## src/rtl/argon_pkg.sv

```systemverilog
// Shared fetch-stage types and constants.
// Imported by the instruction fetch stage.
package argon_pkg;

  typedef enum logic {
    S_REQ  = 1'b0,
    S_WAIT = 1'b1
  } fetch_state_t;

  localparam logic [31:0] INSTR_NOP   = 32'h0000_0013;
  localparam int unsigned INSTR_BYTES = 4;

endpackage

```

## src/rtl/instruction_fetch.sv

```systemverilog
// Instruction fetch stage: owns the PC, fetches words from imem,
// and hands {pc, instruction} to decode through a one-entry slot.
module instruction_fetch
  import argon_pkg::*;
#(
  parameter logic [31:0] RESET_PC  = 32'h0000_0000,
  parameter logic [31:0] INSTR_NOP = argon_pkg::INSTR_NOP
) (
  input  logic        i_clk,
  input  logic        i_rst_n,
  output logic        o_imem_req,
  output logic [31:0] o_imem_addr,
  input  logic        i_imem_gnt,
  input  logic        i_imem_rvalid,
  input  logic [31:0] i_imem_rdata,
  input  logic        i_redirect,
  input  logic [31:0] i_redirect_pc,
  output logic        o_valid,
  input  logic        i_ready,
  output logic [31:0] o_pc,
  output logic [31:0] o_instruction
);

  fetch_state_t r_state;
  fetch_state_t w_state_nxt;

  logic [31:0] r_pc;
  logic [31:0] r_fetch_pc;
  logic        r_drop;
  logic        r_valid;
  logic [31:0] r_opc;
  logic [31:0] r_instr;

  logic [31:0] w_pc_nxt;
  logic [31:0] w_fetch_pc_nxt;
  logic        w_drop_nxt;
  logic        w_valid_nxt;
  logic [31:0] w_opc_nxt;
  logic [31:0] w_instr_nxt;

  logic        w_consume;
  logic        w_req;
  logic        w_fire;
  logic        w_fill;
  logic [31:0] w_tgt;
  logic        w_unused;

  assign w_tgt    = {i_redirect_pc[31:2], 2'b00};
  assign w_unused = ^i_redirect_pc[1:0];

  assign w_consume = r_valid & i_ready;
  assign w_req     = i_rst_n & (r_state == S_REQ)
                   & (~r_valid | i_ready);
  assign w_fire    = w_req & i_imem_gnt;
  assign w_fill    = (r_state == S_WAIT) & i_imem_rvalid
                   & ~r_drop & ~i_redirect;

  assign o_imem_req    = w_req;
  assign o_imem_addr   = r_pc;
  assign o_valid       = r_valid;
  assign o_pc          = r_opc;
  assign o_instruction = r_instr;

  // Next-state, PC mux and output slot update; redirect wins everything.
  always_comb begin
    w_state_nxt    = r_state;
    w_pc_nxt       = r_pc;
    w_fetch_pc_nxt = r_fetch_pc;
    w_drop_nxt     = r_drop;
    w_valid_nxt    = r_valid;
    w_opc_nxt      = r_opc;
    w_instr_nxt    = r_instr;

    unique case (r_state)
      S_REQ: begin
        if (w_fire) begin
          w_fetch_pc_nxt = r_pc;
          w_pc_nxt       = r_pc + 32'(INSTR_BYTES);
          w_state_nxt    = S_WAIT;
          w_drop_nxt     = i_redirect;
        end
      end
      S_WAIT: begin
        if (i_imem_rvalid) begin
          w_state_nxt = S_REQ;
          w_drop_nxt  = 1'b0;
        end else if (i_redirect) begin
          w_drop_nxt = 1'b1;
        end
      end
    endcase

    if (i_redirect) begin
      w_pc_nxt = w_tgt;
    end

    if (i_redirect) begin
      w_valid_nxt = 1'b0;
      w_instr_nxt = INSTR_NOP;
    end else if (w_fill) begin
      w_valid_nxt = 1'b1;
      w_opc_nxt   = r_fetch_pc;
      w_instr_nxt = i_imem_rdata;
    end else if (w_consume) begin
      w_valid_nxt = 1'b0;
      w_instr_nxt = INSTR_NOP;
    end
  end

  // State and datapath registers.
  always_ff @(posedge i_clk or negedge i_rst_n) begin
    if (!i_rst_n) begin
      r_state    <= S_REQ;
      r_pc       <= {RESET_PC[31:2], 2'b00};
      r_fetch_pc <= '0;
      r_drop     <= 1'b0;
      r_valid    <= 1'b0;
      r_opc      <= '0;
      r_instr    <= INSTR_NOP;
    end else begin
      r_state    <= w_state_nxt;
      r_pc       <= w_pc_nxt;
      r_fetch_pc <= w_fetch_pc_nxt;
      r_drop     <= w_drop_nxt;
      r_valid    <= w_valid_nxt;
      r_opc      <= w_opc_nxt;
      r_instr    <= w_instr_nxt;
    end
  end

endmodule
```

## config.mk

```make
export PLATFORM = asap7
export DESIGN_NAME = instruction_fetch
export DESIGN_NICKNAME = d
export VERILOG_FILES = /design/src/rtl/argon_pkg.sv /design/src/rtl/instruction_fetch.sv
export SDC_FILE = /design/constraint.sdc
export NUM_CORES = 1
export LEC_CHECK = 0
export ABC_AREA = 1
export ABC_CLOCK_PERIOD_IN_PS = 610
export BUFFER_PORTS_ARGS = -buffer_cell BUFx4_ASAP7_75t_R
export CORE_MARGIN = 1.5
export CORE_UTILIZATION = 24
export CORNER = WC
export DETAILED_ROUTE_END_ITERATION = 8
export HOLD_SLACK_MARGIN = 12.0
export MAX_ROUTING_LAYER = M5
export PLACE_DENSITY = 0.43
export SYNTH_ARGS = -nofsm -noshare
export SYNTH_HDL_FRONTEND = slang
export SYNTH_SLANG_ARGS = --single-unit
```

## constraint.sdc

```tcl
# times in ps, capacitances in fF
create_clock -name i_clk -period 610 [get_ports i_clk]
set_input_delay 122 -clock i_clk [delete_from_list [all_inputs] [get_ports i_clk]]
set_output_delay 122 -clock i_clk [all_outputs]
set_load 1 [all_outputs]
```

==> results.md, run 1 <==
* Yosys reg bits at 125
* Via density at between 6 and 7
* Number of remaining DRC errors at 0
* Commonest non-fill, non-tap cell in the layout: BUFx4_ASAP7_75t_R
* Number of buffer and inverter stages on the critical path at 1
* Cell type group with the largest total delay on the critical path: simple AND/OR/NAND/NOR gates
* Crit. path cell count at 6
* Antenna viol nets, final at 0
* Slowest cell on crit path: DFFASRHQNx1_ASAP7_75t_R
* Placed cell areas at ~120 µm²
* Final Core Density at 31.4%
* Worst endpoint required time at 720 ps
* Mean cell area of the mapped netlist at 0.139 µm²
* Initial Util at approximately 24%
* Worst-case setup slack after placement at between 70 and 80 ps
* Rows at 73
* Final setup TNS at 0 ps
* DRT Wirelength at between 2000 and 3000 µm
* Synth-to-Final Area Change at 28.8%
* Status: complete, no violations
* HPWL after DPL at about 2000 µm
* Slew Viols, Final at 0
* Worst-case register-to-register setup slack at 108 ps
* Clock transition at the registers of the reported paths at 24 ps
* CP arrival at about 600 ps
* Cell area after technology mapping at about 96 µm²
* Sequential share of the synthesized area at 49.4%
* Clock Root Buffer: BUFx4_ASAP7_75t_R
* Average routed wire per standard cell at approximately 2.3 µm
* Worst Hold Depth at 3
* Core outline area at 393 µm²
* Count of different cell masters after synthesis at 25
* Crit start category: flip-flop
* CTS Hold Buffers Added at 0
* First DRT Iteration DRCs at 170
* Area enclosed by the die boundary at 528 µm²
* Number of setup buffers added after CTS at 0
* Non-filler instance count after layout at 1104
* Count of endpoints failing setup in the final report at 0
* Total area of sequential cells at 47.4 µm²
* Worst setup slack after layout at ~110 ps
* Final Skew at roughly 8.9 ps
* Share of the cycle needed by the critical path after routing at 82.2%
* Worst-path cell chain: NAND2x1, AOI21x1, NAND2x2, NOR2x2, INVx2, OAI21x1
* Vias after detailed routing at 6683
* Final worst path period need at 502 ps
* MaxCap Viol Count at 0
* Number of top-level design ports at 168
* Fraction of final layout cells with drive strength greater than 1 at a little over a quarter
* Total inserted antenna cells at 0
* Fin. Hold Viols at 0
* Classification of the worst setup path: flip-flop to flip-flop
* CP max stage delay at 107 ps
* DRT Pass-1 Iters at 4
* H-tree lvl count at 4
* Final-stage net count at ~1000
* Die outline height at 23.0 µm
* Final global-route overflow total at 0
* Worst R2R Path Depth at 6
* Gate Count Post-Synth at 692
* Least-Margin Pin Slew at 276 ps
* Multi-input combinational cell area at between 30 and 40 µm²
* CTS tree: done
* Vias in the first global route at 6307
* Most frequent cells in the layout: BUFx4_ASAP7_75t_R (161), INVx1_ASAP7_75t_R (127), DFFASRHQNx1_ASAP7_75t_R (125), TIEHIx1_ASAP7_75t_R (125), NOR2x1_ASAP7_75t_R (88)
* Rel. slew slack at 13.9%
* Cells after DPL at about 1100
* Final-layout fill cell count at 2014
* Leakage power total at 1250 nW
* Critical path peak fanout at 17
* Worst hold path type: primary input to flip-flop
* Global-route usage over all layers at 7.72%
* Final non-filler cell area at ~120 µm²
* CTS Buf Count at 17
* Number of port buffers at 161
* Gpl congestion at 0.568
* # resized after CTS at 0
* Power per cell area at 4890 nW/µm²
* First-pass GRT wire length at slightly below 4000 µm
* Die Span X at 23.0 µm
* Worst-Skew Late Latency at 125 ps
* Maximum number of pins on one net before global-route repair at 76
* Nature of the critical path endpoint: flip-flop
* CTS sink count at between 100 and 150
* Setup repair after global routing missed its margin: false
* Largest vdd supply drop at 1.54 mV
* Number of buffers on the longest clock path at 2
* Syn. warnings at 1
* Max frequency at roughly 2 GHz
## cell families (layout without fill, tap and decap cells)
kind of cell / count (synthesis) / count (layout) / share of synthesized area [%]
AO/OA/AOI/OAI: 173 / 173 / 19.9
AND/OR/NAND/NOR: 181 / 181 / 17.1
buffers and inverters: 199 / 338 / 11.5
other: 2 / 129 / 0.0913
XOR/XNOR: 12 / 12 / 2.01
flip-flops: 125 / 125 / 49.4
## cells in the mapped netlist
library cell	n	area [µm²]
AO31x2_ASAP7_75t_R	1	0.233
AND3x1_ASAP7_75t_R	22	1.92
NAND2x1_ASAP7_75t_R	38	3.32
AND4x1_ASAP7_75t_R	4	0.408
AND2x2_ASAP7_75t_R	22	1.92
OAI21x1_ASAP7_75t_R	38	4.43
XOR2x2_ASAP7_75t_R	12	1.92
NAND3x1_ASAP7_75t_R	4	0.642
NOR2x2_ASAP7_75t_R	1	0.146
INVx2_ASAP7_75t_R	1	0.0583
AOI22x1_ASAP7_75t_R	28	4.08
INVx1_ASAP7_75t_R	130	5.69
AO21x1_ASAP7_75t_R	67	5.86
TIEHIx1_ASAP7_75t_R	1	0.0437
INVx3_ASAP7_75t_R	2	0.146
AOI21x1_ASAP7_75t_R	7	0.816
NAND2x2_ASAP7_75t_R	2	0.292
BUFx3_ASAP7_75t_R	5	0.437
TIELOx1_ASAP7_75t_R	1	0.0437
NOR2x1_ASAP7_75t_R	88	7.70
OA21x2_ASAP7_75t_R	3	0.306
BUFx6f_ASAP7_75t_R	3	0.437
AO32x1_ASAP7_75t_R	29	3.38
DFFASRHQNx1_ASAP7_75t_R	125	47.4
BUFx2_ASAP7_75t_R	58	4.23
## report_power, final
part / switching, W / internal (W)
clock network: 0.0000893 / 0.000101
registers: 0.0000214 / 0.000208
logic: 0.0000871 / 0.0000965
## per-stage QoR
step / hold WS, ps / power, W
3_5_place_dp: 84.7 / 0.000422
4_1_cts: 30.0 / 0.000616
6_report: 35.1 / 0.000604
2_1_floorplan: 79.2 / 0.000340
3_3_place_gp: 83.5 / 0.000422
5_1_grt: 26.0 / 0.000634
## final cells by class
| class | count | share of cell area [%] |
|---|---|---|
| sequential | 125 | 38.4 |
| multi-input combinational | 366 | 30.3 |
| timing repair buffer | 174 | 14.3 |
| inverter | 133 | 4.81 |
| tie | 129 | 4.57 |
| tap | 146 | 3.45 |
| clock buffer | 17 | 2.73 |
| clock inverter | 14 | 1.46 |
## worst reg2reg max path: cells and delay by family, from the launching register on
kind	cells	stage delay [ps]
AOI/OAI and AO/OA	2	62
DFF	1	107
buffers and inverters	1	103
and+or+nand+nor	3	216
## flip-flops by register name, indices dropped and copies added, names as in the netlist
signal	flops
o_instruction	32
o_imem_addr	30
r_drop	1
o_valid	1
r_fetch_pc	30
o_pc	30
r_state	1
## metal layers
layer | routed length (µm) | GRT usage (%) | up-vias
M4 | 136 | 1.91 | 122
M1 | - | - | 2558
M2 | 1090 | 13.5 | 3731
M7 | 0 | - | -
M6 | 0 | - | 0
M5 | 142 | 2.39 | 0
M3 | 1190 | 11.3 | 272
## final timing paths
path                                    from                to
max in group asynchronous            i_rst_n  o_instruction[0]
min                        i_redirect_pc[20]   o_imem_addr[20]
max reg2reg                          r_state   o_imem_addr[26]
min in group asynchronous            i_rst_n          o_pc[26]
max                                  r_state   o_imem_addr[26]
min reg2reg                 o_instruction[0]  o_instruction[0]
Power figures use the tool's default switching activity.
==> inputs of run 2 (changes only) <==
ABC_CLOCK_PERIOD_IN_PS = 480   (was 610)
clock period = 480 ps   (was 610 ps; I/O delays follow)
==> run 2 against run 1 <==
  * Utilization up 1.4 points
  * Routed wire length shrank 0.43%
  * Via count up 5.7%
  * Die area unchanged
  * Combinational power rose by 34%
  * Design area increased by 4.5%
  * Non-clock buffer count is 73 higher
  * Sequential cell count stayed put
  * Final cell count grew 6.7%
  * Global-route usage down 0.12 points
  * Clock skew fell by 0.67 ps
==> results.md, run 2 (synthesis results as in run 1) <==
* Status: complete, no violations
* Die outline height at 23.0 µm (unchanged)
* Slew Viols, Final at 0 (unchanged)
* Fraction of final layout cells with drive strength greater than 1 at 31.7% (+5.4 points)
* Switching portion of total power at 31.2% (-1.5 points)
* Leakage power total at 1330 nW (+6.7%)
* Vias after detailed routing at 7062 (+5.7%)
* Max frequency at 2.23 GHz
* Nature of the critical path endpoint: primary output
* Die Span X at 23.0 µm (unchanged)
* Antenna viol nets, final at 0 (unchanged)
* CP arrival at 353 ps (-259 ps)
* Final-layout fill cell count at 1959 (-2.7%)
* Final worst path period need at 449 ps
* Number of remaining DRC errors at 0 (unchanged)
* Clock network power share at 32.4% (+0.9 points)
* Worst setup slack after layout at 30.6 ps (-77.8 ps)
* Multi-input combinational cell area at 37.4 µm² (unchanged)
* MaxCap Viol Count at 0 (unchanged)
* Worst-case setup slack after placement at 25.5 ps (-50.2 ps)
* Sequential share of power at 36.4% (-1.5 points)
* Clock Root Buffer: BUFx4_ASAP7_75t_R
* CTS sink count at 125 (unchanged)
* Final global-route overflow total at 0 (unchanged)
* Power spent charging and discharging nets at 0.000247 W (+25%)
* Final-stage net count at 1089 (+7.2%)
* Largest vdd supply drop at 2.11 mV (+37%)
* Crit start category: flip-flop
* First-pass GRT wire length at 3820 µm (-0.96%)
* Average routed wire per standard cell at 2.17 µm (-6.7%)
* HPWL after DPL at 1970 µm (+0.17%)
* Most frequent cells in the layout: BUFx4_ASAP7_75t_R (161), INVx1_ASAP7_75t_R (126), DFFASRHQNx1_ASAP7_75t_R (125), TIEHIx1_ASAP7_75t_R (125), NOR2x1_ASAP7_75t_R (88)
* DRT Pass-1 Iters at 4 (unchanged)
* CTS tree: done
* Vias in the first global route at 6493 (+2.9%)
* Least-Margin Pin Slew at 218 ps (-57.9 ps)
* H-tree lvl count at 4 (unchanged)
* Maximum number of pins on one net before global-route repair at 78 (+2.6%)
* Rows at 73 (unchanged)
* DRT Wirelength at 2550 µm (-0.43%)
* Flip-flop count of the largest register after layout at 32 (unchanged)
* Gpl congestion at 0.556 (-2.2%)
* CTS Buf Count at 17 (unchanged)
* Worst endpoint required time at 384 ps (-336 ps)
* Worst hold path type: primary input to async pin
* Number of port buffers at 161 (unchanged)
* Worst-Skew Late Latency at 124 ps (about the same)
* Total inserted antenna cells at 0 (unchanged)
* Total area of sequential cells at 47.4 µm² (unchanged)
* Share of the cycle needed by the critical path after routing at a little over nine tenths
* Synth-to-Final Area Change at 34.6%
* Number of buffers on the longest clock path at 2 (unchanged)
* Count of endpoints failing setup in the final report at 0 (unchanged)
* Worst-case register-to-register setup slack at 38 ps (-70 ps)
* Area enclosed by the die boundary at 528 µm² (unchanged)
* Final Skew at 8.25 ps (-0.674 ps)
* Rel. slew slack at 32.0% (+18 points)
* Via density at 5.99 (-0.97%)
* Number of top-level design ports at 168 (unchanged)
* Critical path peak fanout at 4 (-13)
* Classification of the worst setup path: flip-flop to primary output
* Logic pwr share at 31.1% (+0.6 points)
* Global-route usage over all layers at 7.59% (-0.12 points)
* First DRT Iteration DRCs at 130 (-24%)
* Core outline area at 393 µm² (unchanged)
* Setup repair after global routing missed its margin: false
* Commonest non-fill, non-tap cell in the layout: BUFx4_ASAP7_75t_R
* Clock transition at the registers of the reported paths at 23 ps (about the same)
* Overall power after layout at 0.000792 W (+31%)
* Final setup TNS at 0 ps (unchanged)
* Initial Util at 24.4% (unchanged)
* Pint at 0.000543 W (+34%)
* Fin. Hold Viols at 0 (unchanged)
* Power per cell area at 6140 nW/µm² (+25%)
-- run 2: cell types whose count changed in the layout (fill, tap and decap cells not counted), moves of 2 or more --
cell	previous run	this run
BUFx6f_ASAP7_75t_R	2	4
INVx4_ASAP7_75t_R	7	2
BUFx10_ASAP7_75t_R	16	19
BUFx5_ASAP7_75t_R	4	1
INVx5_ASAP7_75t_R	1	3
BUFx3_ASAP7_75t_R	2	6
INVx6_ASAP7_75t_R	3	0
BUFx2_ASAP7_75t_R	6	76
INVx3_ASAP7_75t_R	3	7
-- run 2: critical path, stage by stage, from the launching register on --
cell and delay (ps):
DFFASRHQNx1_ASAP7_75t_R 120, INVx1_ASAP7_75t_R 55, BUFx4_ASAP7_75t_R 54
-- run 2: worst paths after layout --
check / endpoint / startpoint / cells past startpoint
min reg2reg: o_instruction[1] / o_instruction[1] / 1
max in group asynchronous: o_instruction[1] / i_rst_n / 3
max reg2reg: o_imem_addr[2] / r_state / 7
min: o_pc[26] / i_rst_n / 3
min in group i_clk: o_instruction[28] / i_imem_rdata[28] / 2
max: o_imem_addr[13] / o_imem_addr[13] / 2
-- run 2: through the flow --
step | hold WS (ps) | instances | cell area (µm²) | utilization [%]
4_1_cts | 12.2 | 1149 | 127 | 32.3
3_5_place_dp | 83.8 | 1087 | 119 | 30.4
3_3_place_gp | 83.4 | 1087 | 119 | 30.4
5_1_grt | 12.2 | 1178 | 129 | 32.9
2_1_floorplan | 53.2 | 819 | 101 | -
6_report | 16.6 | 1178 | 129 | 32.9
-- run 2: final cells by class --
class / count / share of cell area, %
sequential: 125 / 36.7
multi-input combinational: 366 / 29.0
timing repair buffer: 247 / 17.9
inverter: 133 / 4.61
tie: 129 / 4.37
tap: 146 / 3.30
clock buffer: 21 / 3.22
clock inverter: 11 / 0.904
-- run 2: per-layer routing --
metal  GRT usage, %  up-vias  wire [µm]  share of wire (%)
M7                -        -          0                  0
M6                -        0          0                  0
M5             2.13        0        124                4.9
M4             1.73      116        135                5.3
M3             11.3      296       1200                 47
M2             13.5     3945       1100                 43
M1                -     2705          -                  -
-- run 2: timing repair --
| action | in CTS | in global routing |
|---|---|---|
| hold buffers | 30 | 28 |
| setup buffers | 0 | 1 |
| endpoints found under the setup margin | 0 | 2 |
| gates resized for setup | 0 | 1 |
| endpoints found under the hold margin | 33 | 28 |
-- run 2: power groups by stage --
stage          Clock (W)  Combinational, W  Sequential, W
2_1_floorplan          0          0.000141       0.000291
3_3_place_gp           0          0.000244       0.000293
3_5_place_dp           0          0.000245       0.000294
4_1_cts         0.000262          0.000249       0.000289
5_1_grt         0.000269          0.000265       0.000292
6_report        0.000257          0.000247       0.000289
==> inputs of run 3 (changes only) <==
ABC_CLOCK_PERIOD_IN_PS = 360   (was 480)
CORE_UTILIZATION = 50   (was 24)
PLACE_DENSITY = 0.77   (was 0.43)
clock period = 360 ps   (was 480 ps; I/O delays follow)
==> run 3 against run 2 <==
  * Non-clock buffer count increased by 199
  * Combinational power increased by 73%
  * Sequential share of layout area decreased by 4.8 points
  * First-iteration DRC count increased by 34%
  * The flow now finishes with violations (negative setup slack)
  * Setup slack got worse by 75 ps
  * Clock power increased by 32%
  * Register-to-register slack got worse by 83 ps
  * Routed wire length increased by 2.5%
  * Critical path type is now flip-flop to flip-flop
  * Die area decreased by 46%
==> results.md, run 3 (synthesis results as in run 1) <==
* Commonest non-fill, non-tap cell in the layout: BUFx2_ASAP7_75t_R
* Worst-Skew Late Latency at 125 ps (about the same)
* Worst-path cell chain: NAND2x1, AOI21x1, BUFx3, NAND2x2, BUFx6f, BUFx6f, INVx8, NAND2x2, XOR2x2, AOI21x1
* Number of buffers on the longest clock path at 2 (unchanged)
* Worst-case register-to-register setup slack at -45 ps (-83 ps)
* Reg2reg start: r_state
* Area enclosed by the die boundary at 284 µm² (-46%)
* CTS sink count at 125 (unchanged)
* Maximum number of pins on one net before global-route repair at 64 (-18%)
* Worst R2R Path Depth at 10 (+3)
* Final non-filler cell area at 149 µm² (+15%)
* Number of port buffers at 161 (unchanged)
* Synth-to-Final Area Change at 55.1%
* Worst setup slack after layout at -44.7 ps (-75.3 ps)
* First-pass GRT wire length at 3910 µm (+2.4%)
* Crit start category: flip-flop
* CP max stage delay at 97 ps (-23 ps)
* Capturing point of the worst reg2reg path: o_imem_addr[9]
* Number of top-level design ports at 168 (unchanged)
* Most frequent cells in the layout: BUFx2_ASAP7_75t_R (218), BUFx4_ASAP7_75t_R (126), DFFASRHQNx1_ASAP7_75t_R (125), TIEHIx1_ASAP7_75t_R (125), INVx1_ASAP7_75t_R (99)
* Fin. Hold Viols at 0 (unchanged)
* Final-stage net count at 1289 (+18%)
* DRT Wirelength at 2620 µm (+2.5%)
* Worst Hold Slack at 17.4 ps (+0.781 ps)
* Rel. slew slack at 27.8% (-4.2 points)
* Worst hold path startpoint: i_imem_rdata[1]
* Final global-route overflow total at 0 (unchanged)
* Via density at 6.28 (+4.8%)
* Global-route usage over all layers at 14.0% (+6.4 points)
* Total inserted antenna cells at 0 (unchanged)
* Gpl congestion at 0.618 (+11%)
* Antenna viol nets, final at 0 (unchanged)
* Classification of the worst setup path: flip-flop to flip-flop
* Setup repair after global routing missed its margin: true
* Cell type group with the largest total delay on the critical path: buffers and inverters
* Non-filler instance count after layout at 1332 (+13%)
* Clock Root Buffer: BUFx4_ASAP7_75t_R
* CTS tree: done
* Count of endpoints failing setup in the final report at 76 (+76)
* H-tree lvl count at 4 (unchanged)
* Overall power after layout at 0.00115 W (+45%)
* Fraction of final layout cells with drive strength greater than 1 at 46.7% (+15 points)
* Violations in the final reports: negative setup slack
* Number of buffer and inverter stages on the critical path at 4 (+2)
* Max frequency at 2.47 GHz
* Average routed wire per standard cell at 1.96 µm (-9.3%)
* Slowest cell on crit path: DFFASRHQNx1_ASAP7_75t_R
* Leakage power total at 1740 nW (+31%)
* DRT Pass-1 Iters at 4 (unchanged)
* Least-Margin Pin Slew at 231 ps (+13.4 ps)
* Number of remaining DRC errors at 0 (unchanged)
* Die Span X at 16.8 µm (-27%)
* First DRT Iteration DRCs at 174 (+34%)
* Initial Util at 51.4% (+27 points)
* Placed cell areas at 124 µm² (+3.4%)
* Cells after DPL at 1099 (+1.1%)
* Final worst path period need at 405 ps
* Status: complete, but fails checks
* Largest vdd supply drop at 3.14 mV (+49%)
* Worst hold path type: primary input to flip-flop
* Power per cell area at 7720 nW/µm² (+26%)
* Endpoint of the worst hold-timing path: o_instruction[1]
* Core outline area at 187 µm² (-52%)
* Worst endpoint required time at 447 ps (+63 ps)
* Critical path peak fanout at 6 (+2)
* Final-layout fill cell count at 812 (-59%)
* MaxCap Viol Count at 0 (unchanged)
* HPWL after DPL at 1690 µm (-14%)
* Slew Viols, Final at 0 (unchanged)
* CP arrival at 491 ps (+138 ps)
* Final Skew at 8.51 ps (+0.262 ps)
* Flip-flop count of the largest register after layout at 32 (unchanged)
* Vias in the first global route at 7810 (+20%)
* Worst Hold Depth at 4
* Share of the cycle needed by the critical path after routing at 112%
* Vias after detailed routing at 8366 (+18%)
* Nature of the critical path endpoint: flip-flop
* CTS Buf Count at 17 (unchanged)
* Rows at 50 (-32%)
* Die outline height at 16.8 µm (-27%)
* Clock transition at the registers of the reported paths at 22 ps (about the same)
[run 3: cell types whose count changed in the layout (fill, tap and decap cells not counted), sizes merged]
cell     change
BUF        +199
INV          +2
CKINVDC      -1
[run 3: routing by layer]
metal | GRT usage (%) | vias up | wire (µm)
M6 | - | 0 | 0
M2 | 23.5 | 4486 | 866
M1 | - | 3105 | -
M7 | - | - | 0
M4 | 3.12 | 121 | 301
M5 | 3.71 | 0 | 130
M3 | 22.3 | 654 | 1320
[run 3: repair_timing]
action	CTS	global route
setup buffers	81	32
endpoints found under the setup margin	107	130
endpoints found under the hold margin	62	9
cloned	5	2
hold buffers	76	9
resized for setup	147	53
pin swaps	7	14
[run 3: power by group]
group	switching, W	internal [W]
logic	0.000188	0.000238
clock network	0.000142	0.000197
registers	0.0000291	0.000352
[run 3: worst register-to-register path, stage delays in order (launching register included)]
cell	delay [ps]
DFFASRHQNx1_ASAP7_75t_R	97
NAND2x1_ASAP7_75t_R	31
AOI21x1_ASAP7_75t_R	21
BUFx3_ASAP7_75t_R	32
NAND2x2_ASAP7_75t_R	27
BUFx6f_ASAP7_75t_R	35
BUFx6f_ASAP7_75t_R	27
INVx8_ASAP7_75t_R	16
NAND2x2_ASAP7_75t_R	17
XOR2x2_ASAP7_75t_R	45
AOI21x1_ASAP7_75t_R	21
[run 3: area by class of cell]
cell class,instances,area (µm²),area share (%)
clock buffer,21,4.10,2.76
clock inverter,11,1.01,0.677
inverter,133,6.72,4.52
multi-input combinational,366,38.7,26.1
sequential,125,47.4,31.9
tap,100,2.92,1.96
tie,129,5.64,3.80
timing repair buffer,446,42.1,28.3
timing repair inverter,1,0.0583,0.0392
[run 3: worst max path at each step]
stage                       start              end  slack [ps]  cells past startpoint
after floorplan           r_state  o_imem_addr[18]         -13                      8
after global placement    i_rst_n  o_imem_addr[18]         -17                      8
after detailed placement  i_rst_n  o_imem_addr[11]         -19                      8
after CTS                 r_state       o_imem_req         -48                      4
after global routing      r_state  o_imem_addr[13]         -56                     10
final                     r_state   o_imem_addr[9]         -45                     10
[run 3: metrics by stage]
stage          worst slack [ps]  TNS, ps  util, %
6_report                  -44.7    -1720     79.7
3_3_place_gp              -16.9     -476     66.2
3_5_place_dp              -18.5     -625     66.2
5_1_grt                   -55.7    -2520     79.7
2_1_floorplan             -12.5     -252        -
4_1_cts                   -48.2    -2057     77.3
